[config.mk]
export PLATFORM = ihp-sg13g2
export DESIGN_NAME = sprite_rom_arbiter
export DESIGN_NICKNAME = d
export VERILOG_FILES = /design/src/rtl/sprite_rom_arbiter.sv
export SDC_FILE = /design/constraint.sdc
export NUM_CORES = 1
export LEC_CHECK = 0
export BUFFER_PORTS_ARGS = -buffer_cell sg13g2_buf_4
export CORE_MARGIN = 25
export CORE_UTILIZATION = 38
export CTS_CLUSTER_DIAMETER = 120
export CTS_CLUSTER_SIZE = 7
export DETAILED_ROUTE_END_ITERATION = 8
export PLACE_DENSITY = 0.75
export SYNTH_ARGS = -nofsm -noshare
export SYNTH_HDL_FRONTEND = slang
export SYNTH_SLANG_ARGS = --single-unit
export TNS_END_PERCENT = 10
[constraint.sdc]
create_clock -name clk -period 1.6 [get_ports clk]
set_clock_uncertainty 0.2 [all_clocks]
set_input_delay 0.16 -clock clk [delete_from_list [all_inputs] [get_ports clk]]
set_output_delay 0.16 -clock clk [all_outputs]
set_load 0.1 [all_outputs]
[src/rtl/sprite_rom_arbiter.sv]
// Round-robin arbiter sharing one single-port sprite ROM between NUM_REQ draw layers.
// Optional per-requester wait statistics are built when SPRITE_ARB_WAIT_CNT_EN is defined.
module sprite_rom_arbiter #(
    parameter int NUM_REQ = 4,
    parameter int ADDR_W  = 10,
    parameter int DATA_W  = 12,
    parameter int ROM_LAT = 1
) (
    input  logic                      clk,
    input  logic                      rst,
    input  logic                      frame_start,
    input  logic [NUM_REQ-1:0]        req,
    input  logic [NUM_REQ*ADDR_W-1:0] addr,
    output logic [NUM_REQ-1:0]        gnt,
    output logic [ADDR_W-1:0]         rom_addr,
    input  logic [DATA_W-1:0]         rom_data,
    output logic [DATA_W-1:0]         rdata,
    output logic [NUM_REQ-1:0]        rvalid,
    output logic [7:0]                max_wait
);

    localparam int PTR_W = (NUM_REQ > 1) ? $clog2(NUM_REQ) : 1;

    // Handshake: a requester raises req[i] with a stable address and holds both until
    // it sees the registered gnt[i] pulse; it may withdraw req[i] earlier, and may
    // re-raise it in the cycle after gnt[i]. The read returns later as rvalid[i].
    logic [PTR_W-1:0]   ptr;
    logic [PTR_W-1:0]   win_idx;
    logic [PTR_W-1:0]   ptr_nxt;
    logic               win_vld;
    logic [NUM_REQ-1:0] tag_q [ROM_LAT];

    always_comb begin
        win_vld = 1'b0;
        win_idx = '0;
        for (int k = 0; k < NUM_REQ; k++) begin
            if (!win_vld && req[(int'(ptr) + k) % NUM_REQ]) begin
                win_vld = 1'b1;
                win_idx = PTR_W'((int'(ptr) + k) % NUM_REQ);
            end
        end
    end

    assign ptr_nxt = (win_idx == PTR_W'(NUM_REQ - 1)) ? '0 : win_idx + PTR_W'(1);

    always_ff @(posedge clk or negedge rst) begin
        if (!rst) begin
            ptr      <= '0;
            gnt      <= '0;
            rom_addr <= '0;
        end else begin
            gnt <= win_vld ? (NUM_REQ'(1) << win_idx) : '0;
            if (win_vld) begin
                rom_addr <= addr[int'(win_idx)*ADDR_W +: ADDR_W];
            end
            // A frame boundary restarts the rotation even if a grant is issued now.
            if (frame_start) begin
                ptr <= '0;
            end else if (win_vld) begin
                ptr <= ptr_nxt;
            end
        end
    end

    // The grant tag follows the ROM read so the data is steered back to its owner.
    always_ff @(posedge clk or negedge rst) begin
        if (!rst) begin
            for (int i = 0; i < ROM_LAT; i++) begin
                tag_q[i] <= '0;
            end
            rdata  <= '0;
            rvalid <= '0;
        end else begin
            tag_q[0] <= gnt;
            for (int i = 1; i < ROM_LAT; i++) begin
                tag_q[i] <= tag_q[i-1];
            end
            rvalid <= tag_q[ROM_LAT-1];
            if (|tag_q[ROM_LAT-1]) begin
                rdata <= rom_data;
            end
        end
    end

`ifdef SPRITE_ARB_WAIT_CNT_EN
    logic [7:0] wait_cnt [NUM_REQ];
    logic [7:0] wait_nxt [NUM_REQ];
    logic [7:0] max_nxt;

    always_comb begin
        max_nxt = max_wait;
        for (int i = 0; i < NUM_REQ; i++) begin
            if (req[i] && !(win_vld && (int'(win_idx) == i))) begin
                wait_nxt[i] = (wait_cnt[i] == 8'hFF) ? 8'hFF : wait_cnt[i] + 8'd1;
            end else begin
                wait_nxt[i] = '0;
            end
            if (wait_nxt[i] > max_nxt) begin
                max_nxt = wait_nxt[i];
            end
        end
    end

    always_ff @(posedge clk or negedge rst) begin
        if (!rst) begin
            for (int i = 0; i < NUM_REQ; i++) begin
                wait_cnt[i] <= '0;
            end
            max_wait <= '0;
        end else begin
            for (int i = 0; i < NUM_REQ; i++) begin
                wait_cnt[i] <= wait_nxt[i];
            end
            max_wait <= frame_start ? 8'd0 : max_nxt;
        end
    end
`else
    assign max_wait = '0;
`endif

endmodule

==> metrics.cfg, run 1 <==
[status]
status = completed

[routing]
dr.pass1.iters = 4
dr_wl_metal3_um = 4140
dr_wl_metal4_um = 154
vias = 1642
drc = 0
routedWlPerCell_um = 31.1
drt-metal2-wl_um = 5030
routed_wl_um = 9330
drtIter0Drc = 101
vias_per_cell = 5.47
antenna_left = 0

[finish]
antennaDiodeCount = 0
layout_commonest_cell = buf_4
fin_util = 0.727
finalNetCount = 357
drive_gt1_frac = 0.340
multi_input_area_um2 = 889
fill_cells = 294
final_cell_mix = 98 x buf_4, 54 x dlygate4sd3_1, 36 x dfrbpq_1
synthToLayoutAreaGrowth_pct = 80.6
final_cells = 300
ff_latch_area_um2 = 1760

[power_and_ir_drop]
seqPwrFrac = 0.509
p_int_mw = 1.93
p_clk_frac = 0.148
power_switching_mw = 0.851
ir_drop_uv = 3650
p_leak_nw = 182
switching_share = 0.306
p_per_area_nw_per_um2 = 532
comb_power_share = 0.344

[grt]
antenna_found_initial = 0
grt_max_degree = 9
grt_util_metal3 = 0.103
grt_pass1_wl_um = 13800
globalRoutemetal4Util = 0
track_usage = 0.0669
metal2_usage = 0.173
overflow = 0
grt_busiest_layer = Metal2
first_global_vias = 1734

[synth]
syn_inst = 138
ys_types = 22
ys_seq_elements = 36
syn_avg_cell_area_um2 = 21.0
netlist_area_um2 = 2890
seq_area_frac_synth = 0.610
ys.warnings.count = 1

[worst_setup_path]
worstPathMaxFanout = 8
reg2reg_depth = 6
cp-end-kind = register
rr_startpoint = ptr[0]
critPathLaunchType = input port
r2r_slack_ns = 0.19
timing.rr.end = rom_addr[2]
required_ns = 1.48
arrival_ns = 1.41
worstSetupPathType = input port to register

[timing]
finalHoldViolCount = 0
tightest_slew_ns = 0.354
setup_viol = 0
slew_violations = 0
drv_fanout = 0
fin_crit_sh = 0.955
rsz0062_at_grt = false
timing.slew.headroom = 0.859
fin_tns_setup_ns = 0
min_period_ns = 1.53
clock.fmax_mhz = 654

[floorplan]
core.rowCount = 22
start_util = 0.403
die_y_um = 137
die_x_um = 137
core-area_um2 = 7190
tapCellCount = 0
num_io_pins = 97
fp.dieArea_um2 = 18800

[min_path]
whs_path_depth = 0
hold_class = register to register
min-delay-start = tag_q[2]
min_to = rvalid[2]

[cts]
htree_num_levels = 3
cts-root-buf = buf_4
cts_tree = done
cts_sinks = 36
clockBufferDepth = 2
post-cts-setup-buffers = 0
clkTransAtPathRegs_ns = 0.04
insertion_delay_ns = 0.22
cts_buffers = 9

[placement]
numPortBuffers = 88
detailed_place_hpwl_um = 6840
dp_cells = 233
place_congestion = 0.571

[flow_run]
maxCapViolCount = 0

[worst max path at each step]
stage	endpoint	cells after the start	from	slack, ns
floorplan	rom_addr[0]	6	ptr[0]	0.41
global placement	rom_addr[2]	6	ptr[1]	0.27
detailed placement	rom_addr[3]	7	req[1]	0.21
CTS	rom_addr[2]	8	req[1]	0.06
global route	rom_addr[2]	8	req[0]	0.02
finish	rom_addr[2]	8	req[0]	0.07
[flip-flops by register name, indices dropped and copies added, names as in the netlist]
| signal | cells |
|---|---|
| gnt | 4 |
| ptr | 2 |
| rdata | 12 |
| rom_addr | 10 |
| rvalid | 4 |
| tag_q | 4 |
[what timing repair did]
item | CTS | global route
hold buffers | 54 | 0
gates resized for setup | 0 | 1
endpoints found under the hold margin | 27 | 0
setup endpoints to repair | 0 | 5
[cell usage after synthesis]
master,number,area (µm²)
a22oi_1,22,239
buf_8,1,23.6
nor4_1,1,10.9
nor4_2,1,21.8
nor3_1,1,9.07
buf_2,2,18.1
nand2b_1,1,9.07
a21oi_1,1,9.07
and2_1,1,9.07
o21ai_1,4,36.3
nand2b_2,2,29.0
buf_4,3,43.5
buf_1,11,79.8
tielo,1,7.26
nor2b_1,4,36.3
nor2_1,3,21.8
a221oi_1,13,189
mux2_1,12,218
inv_1,13,70.8
dfrbpq_1,36,1760
nand2_1,3,21.8
a21o_1,2,25.4
[logic make-up (layout without fill, tap and decap cells)]
group / after synthesis / in the layout / share of synthesized area
AO/OA/AOI/OAI: 42 / 42 / 0.172
buffers and inverters: 30 / 185 / 0.0816
flip-flops: 36 / 36 / 0.610
multiplexers: 12 / 12 / 0.0753
other: 1 / 8 / 0.00251
AND/OR/NAND/NOR: 17 / 17 / 0.0584
[worst max-delay path, cell delays in order]
cell           delay (ns)
dlygate4sd3_1        0.35
buf_4                0.11
nand2b_2             0.07
a221oi_1             0.18
nor2b_2              0.11
buf_1                0.14
a221oi_1             0.20
a22oi_1              0.08
[metrics by stage]
| stage | power (mW) | hold slack (ns) | cell area, µm² | worst slack, ns |
|---|---|---|---|---|
| after floorplan | 2.00 | -0.00723 | 2940 | 0.408 |
| after global placement | 2.28 | -0.00600 | 4190 | 0.275 |
| after detailed placement | 2.29 | -0.00217 | 4190 | 0.213 |
| after CTS | 2.79 | 0.000160 | 5220 | 0.0630 |
| after global routing | 2.88 | 0.0105 | 5220 | 0.0184 |
| final | 2.78 | 0.00827 | 5220 | 0.0720 |
[power by group through the flow]
| stage | registers [mW] | logic, mW | clock network [mW] |
|---|---|---|---|
| floorplan | 1.81 | 0.191 | 0 |
| global placement | 1.42 | 0.862 | 0 |
| detailed placement | 1.42 | 0.867 | 0 |
| CTS | 1.41 | 0.953 | 0.425 |
| global route | 1.42 | 0.996 | 0.456 |
| finish | 1.41 | 0.955 | 0.411 |
[per-layer routing]
metal	vias to the layer above	part of all wire
Metal1	848	-
Metal2	760	0.54
Metal3	34	0.44
Metal4	0	0.017
Metal5	-	0
[final cells by class]
cell class,count,area share
repair buffers,159,0.438
flip-flops and latches,36,0.338
multi-input cells,71,0.170
clock buffers,9,0.0250
inverters,13,0.0135
tie cells,8,0.0111
clock inverters,4,0.00417
(Power assumes the default switching activity.)
==> run 2, diff against run 1 <==
Settings changed: PLACE_DENSITY 0.75 to unset, PLACE_DENSITY_LB_ADDON set to 0.25.
==> metrics.cfg, run 2 (same netlist as run 1, synthesis figures left out) <==
[worst_setup_path]
worstSetupPathType = input port to register  ; unchanged
crit_path_frequent_cell = a22oi_1  ; was a221oi_1
cp_top_family = buffers and inverters  ; unchanged
cp-end-kind = register  ; unchanged
required_ns = 1.48  ; about the same
arrival_ns = 1.44  ; was 1.41 ns
slowest_delay_ns = 0.35  ; about the same
crit_slowest_cell = dlygate4sd3_1  ; unchanged
worstPathMaxFanout = 8  ; unchanged
path_cells = dlygate4sd3_1 > buf_4 > nand2b_2 > a21o_1 > o21ai_1 > buf_2 > a22oi_1 > a22oi_1  ; was dlygate4sd3_1 > buf_4 > nand2b_2 > a221oi_1 > nor2b_2 > buf_1 > a221oi_1 > a22oi_1
path_buf_inv = 3  ; unchanged
critPathLaunchType = input port  ; unchanged

[routing]
vias_per_cell = 5.71  ; was 5.47
drc = 0  ; unchanged
vias = 1697  ; was 1642
dr_wl_metal4_um = 337  ; was 154 µm
routedWlPerCell_um = 32.4  ; was 31.1 µm
drt-metal2-wl_um = 4310  ; was 5030 µm
dr.pass1.iters = 4  ; unchanged
drtIter0Drc = 122  ; was 101
antenna_left = 0  ; unchanged
dr_wl_metal3_um = 4950  ; was 4140 µm
routed_wl_um = 9610  ; was 9330 µm

[finish]
largest_registers = rdata: 12 flops, rom_addr: 10 flops  ; unchanged
finalNetCount = 354  ; was 357
antennaDiodeCount = 0  ; unchanged
layout_commonest_cell = buf_4  ; unchanged
final_cell_mix = 98 x buf_4, 50 x dlygate4sd3_1, 36 x dfrbpq_1  ; was 98 x buf_4, 54 x dlygate4sd3_1, 36 x dfrbpq_1
largest_register_ffs = 12  ; unchanged
synthToLayoutAreaGrowth_pct = 79.5  ; was 80.6%
drive_gt1_frac = 0.364  ; was 0.340
regMostFlops = rdata  ; unchanged

[timing]
rsz0062_at_grt = true  ; was false
timing.slew.headroom = 0.871  ; was 0.859
drv_fanout = 0  ; unchanged
clock.fmax_mhz = 642  ; was 654 MHz
fin_crit_sh = 0.973  ; was 0.955
slew_violations = 0  ; unchanged
finalHoldViolCount = 0  ; unchanged
tightest_slew_ns = 0.322  ; was 0.354 ns
worst_slack_ns = 0.0430  ; was 0.0720 ns
setup_viol = 0  ; unchanged
min_period_ns = 1.56  ; was 1.53 ns
holdWs_ns = 0.00620  ; was 0.00827 ns

[placement]
place_congestion = 0.593  ; was 0.571
detailed_place_hpwl_um = 6390  ; was 6840 µm
numPortBuffers = 88  ; unchanged
dp_worst_setup_slack_ns = 0.157  ; was 0.213 ns

[floorplan]
core.rowCount = 22  ; unchanged
fp.dieArea_um2 = 18800  ; unchanged
num_io_pins = 97  ; unchanged
start_util = 0.403  ; unchanged
core-area_um2 = 7190  ; unchanged
die_y_um = 137  ; unchanged
tapCellCount = 0  ; unchanged
die_x_um = 137  ; unchanged

[grt]
grt_pass1_wl_um = 13900  ; was 13800 µm
grt_max_degree = 9  ; unchanged
track_usage = 0.0675  ; was 0.0669
first_global_vias = 1814  ; was 1734
antenna_found_initial = 0  ; unchanged
overflow = 0  ; unchanged

[power_and_ir_drop]
p_leak_nw = 188  ; was 182 nW
p_per_area_nw_per_um2 = 536  ; was 532 nW/µm²
ir_drop_uv = 4970  ; was 3650 µV

[cts]
cts_sinks = 36  ; unchanged
htree_num_levels = 3  ; unchanged
cts_tree = done  ; unchanged
clockBufferDepth = 2  ; unchanged
cts_buffers = 9  ; unchanged
insertion_delay_ns = 0.22  ; about the same
cts-root-buf = buf_4  ; unchanged
clkTransAtPathRegs_ns = 0.04  ; about the same

[min_path]
hold_class = register to register  ; unchanged

[flow_run]
maxCapViolCount = 0  ; unchanged

[status]
status = completed  ; unchanged

==> run 2: power breakdown <==
| group | internal (mW) | switching (mW) |
|---|---|---|
| Clock | 0.213 | 0.194 |
| Combinational | 0.345 | 0.617 |
| Sequential | 1.37 | 0.0448 |
==> run 2: area by class of cell <==
type	instances	area, µm²
clock buffers	9	131
inverters	13	70.8
flip-flops and latches	36	1760
clock inverters	4	21.8
multi-input cells	71	889
repair buffers	156	2260
tie cells	8	58.1
fillers	271	1990
==> run 2: per-layer routing <==
| metal | vias to the layer above | global-route usage | share of wire |
|---|---|---|---|
| Metal5 | - | 0 | 0.00042 |
| Metal3 | 67 | 0.122 | 0.52 |
| Metal2 | 789 | 0.150 | 0.45 |
| Metal1 | 839 | - | - |
| Metal4 | 2 | 0.000236 | 0.035 |
==> run 2: final timing paths <==
kind / startpoint / end / slack (ns) / cells past startpoint
setup / recovery: req[0] / rom_addr[6] / 0.04 / 8
hold / removal: tag_q[2] / rvalid[2] / 0.006 / 0
setup reg to reg: ptr[0] / rom_addr[6] / 0.16 / 6
hold reg to reg: tag_q[2] / rvalid[2] / 0.006 / 0
max in group asynchronous: rst / rom_addr[6] / 0.57 / 3
min in group asynchronous: rst / tag_q[1] / 0.35 / 2
==> run 2: what timing repair did <==
| action | CTS | global route |
|---|---|---|
| hold buffers | 50 | 0 |
| resized for setup | 0 | 5 |
| setup buffers | 0 | 3 |
| setup endpoints to repair | 0 | 7 |
| endpoints found under the hold margin | 27 | 0 |
==> run 2: through the flow <==
stage	util	area (µm²)	setup TNS, ns	std cells	total power [mW]
after global routing	0.722	5190	-0.00282	297	2.88
after detailed placement	0.582	4180	0	231	2.29
final	0.722	5190	0	297	2.78
after global placement	0.582	4180	0	231	2.28
after CTS	0.717	5150	0	294	2.78
after floorplan	-	2940	0	145	2.00
==> run 3, diff against run 2 <==
Settings changed: RECOVER_POWER set to 50.
Clock period 1.6 ns to 1.38 ns, I/O delays scaled along.
==> metrics.cfg, run 3 (same netlist as run 1, synthesis figures left out) <==
[cts]
insertion_delay_ns = 0.22  ; about the same
cts_sinks = 36  ; unchanged
cts-root-buf = buf_4  ; unchanged
cts_tree = done  ; unchanged
clockBufferDepth = 2  ; unchanged
cts_buffers = 9  ; unchanged
htree_num_levels = 3  ; unchanged
clkTransAtPathRegs_ns = 0.04  ; about the same

[finish]
fin_util = 0.713  ; was 0.722
multi_input_area_um2 = 893  ; was 889 µm²
regMostFlops = rdata  ; unchanged
largest_register_ffs = 12  ; unchanged
antennaDiodeCount = 0  ; unchanged
largest_registers = rdata: 12 flops, rom_addr: 10 flops  ; unchanged
layout_commonest_cell = buf_4  ; unchanged
final_cells = 307  ; was 297
synthToLayoutAreaGrowth_pct = 77.1  ; was 79.5%
fill_cells = 287  ; was 271
ff_latch_area_um2 = 1770  ; was 1760 µm²
finalNetCount = 364  ; was 354
final_area_um2 = 5120  ; was 5190 µm²
final_cell_mix = 68 x buf_4, 56 x dlygate4sd3_1, 45 x buf_1  ; was 98 x buf_4, 50 x dlygate4sd3_1, 36 x dfrbpq_1
drive_gt1_frac = 0.264  ; was 0.364

[min_path]
hold_class = register to register  ; unchanged
whs_path_depth = 0  ; unchanged
min-delay-start = gnt[1]  ; was tag_q[2]
min_to = tag_q[1]  ; was rvalid[2]

[timing]
clock.fmax_mhz = 744
timing.slew.headroom = 0.818  ; was 0.871
slew_violations = 0  ; unchanged
fin_tns_setup_ns = 0  ; unchanged
fin_crit_sh = 0.973
rsz0062_at_grt = true  ; unchanged
worst_slack_ns = 0.0367  ; was 0.0430 ns
min_period_ns = 1.34
tightest_slew_ns = 0.457  ; was 0.322 ns
setup_viol = 0  ; unchanged
finalHoldViolCount = 0  ; unchanged
drv_fanout = 0  ; unchanged

[routing]
antenna_left = 0  ; unchanged
vias = 1791  ; was 1697
vias_per_cell = 5.83  ; was 5.71
drtIter0Drc = 127  ; was 122
routedWlPerCell_um = 33.1  ; was 32.4 µm
dr.pass1.iters = 4  ; unchanged
drc = 0  ; unchanged
routed_wl_um = 10200  ; was 9610 µm

[placement]
dp_cells = 236  ; was 231
place_congestion = 0.592  ; was 0.593
dp_worst_setup_slack_ns = -0.0189  ; was 0.157 ns
numPortBuffers = 88  ; unchanged
place_area_um2 = 4240  ; was 4180 µm²
detailed_place_hpwl_um = 6690  ; was 6390 µm

[floorplan]
core.rowCount = 22  ; unchanged
fp.dieArea_um2 = 18800  ; unchanged
num_io_pins = 97  ; unchanged
core-area_um2 = 7190  ; unchanged
start_util = 0.403  ; unchanged
die_y_um = 137  ; unchanged
die_x_um = 137  ; unchanged
tapCellCount = 0  ; unchanged

[power_and_ir_drop]
ir_drop_uv = 15000  ; was 4970 µV
p_per_area_nw_per_um2 = 618  ; was 536 nW/µm²
p_leak_nw = 189  ; was 188 nW

[worst_setup_path]
required_ns = 1.28  ; was 1.48 ns
reg2reg_depth = 6  ; unchanged
worstPathMaxFanout = 8  ; unchanged
r2r_slack_ns = 0.05  ; was 0.16 ns
timing.rr.end = rom_addr[2]  ; was rom_addr[6]
critPathLaunchType = input port  ; unchanged
cp-end-kind = register  ; unchanged
rr_startpoint = ptr[0]  ; unchanged
worstSetupPathType = input port to register  ; unchanged
arrival_ns = 1.24  ; was 1.44 ns

[grt]
antenna_found_initial = 0  ; unchanged
overflow = 0  ; unchanged
grt_pass1_wl_um = 14700  ; was 13900 µm
track_usage = 0.0713  ; was 0.0675
grt_max_degree = 9  ; unchanged
first_global_vias = 1882  ; was 1814

[status]
status = completed  ; unchanged

[flow_run]
maxCapViolCount = 0  ; unchanged

[run 3: cell count changes in the layout (fill, tap and decap cells not counted)]
| cell | before | now |
|---|---|---|
| buf_1 | 11 | 45 |
| dfrbpq_1 | 36 | 34 |
| nor2_1 | 3 | 2 |
| nor2_2 | 0 | 1 |
| dlygate4sd3_1 | 50 | 56 |
| buf_2 | 5 | 4 |
| dfrbpq_2 | 0 | 2 |
| buf_4 | 98 | 68 |
| buf_8 | 1 | 2 |
[run 3: metrics by stage]
| stage | hold slack, ns | total power, mW |
|---|---|---|
| floorplan | -0.00922 | 2.32 |
| CTS | 0.00796 | 3.25 |
| global route | 0.0112 | 3.28 |
| detailed placement | -0.00327 | 2.66 |
| finish | 0.00750 | 3.17 |
| global placement | -0.00365 | 2.66 |
[run 3: area by class of cell]
| type | instances | area share |
|---|---|---|
| multi-input cells | 71 | 0.174 |
| flip-flops and latches | 36 | 0.345 |
| clock inverters | 4 | 0.00425 |
| repair buffers | 166 | 0.426 |
| inverters | 13 | 0.0138 |
| clock buffers | 9 | 0.0255 |
| tie cells | 8 | 0.0113 |
[run 3: metal layers]
layer,share of wire,track usage,wire length (µm),vias to the layer above
Metal4,0.044,0.00212,450,2
Metal2,0.45,0.161,4600,837
Metal3,0.50,0.126,5090,95
Metal5,0.0016,0,16,-
Metal1,-,-,-,857
[run 3: worst max path at each step]
stage	startpoint	slack, ns	to	cells after the start
4_1_cts	req[2]	0.04	rom_addr[7]	6
6_report	req[2]	0.04	rom_addr[7]	7
2_1_floorplan	ptr[0]	0.19	rom_addr[0]	6
5_1_grt	req[2]	-0.007	rom_addr[0]	7
3_3_place_gp	ptr[0]	0.08	rom_addr[3]	6
3_5_place_dp	ptr[0]	-0.02	rom_addr[5]	6
[run 3: worst max-delay path, cell delays in order]
cell and delay, ns:
dlygate4sd3_1 0.36, buf_4 0.11, a21o_1 0.11, a21oi_1 0.15, buf_8 0.13, a221oi_1 0.16, a22oi_1 0.09
[run 3: what timing repair did]
action	4_1_cts	5_1_grt
hold buffers	55	1
endpoints found under the hold margin	25	1
endpoints found under the setup margin	1	12
pin swaps	1	9
gates resized for setup	0	7
setup buffers	1	1
[run 3: where the power goes]
part / internal (mW) / total [mW] / switching, mW
Sequential: 1.59 / 1.64 / 0.0480
Clock: 0.247 / 0.485 / 0.238
Combinational: 0.325 / 1.05 / 0.722
Total: 2.16 / 3.17 / 1.01
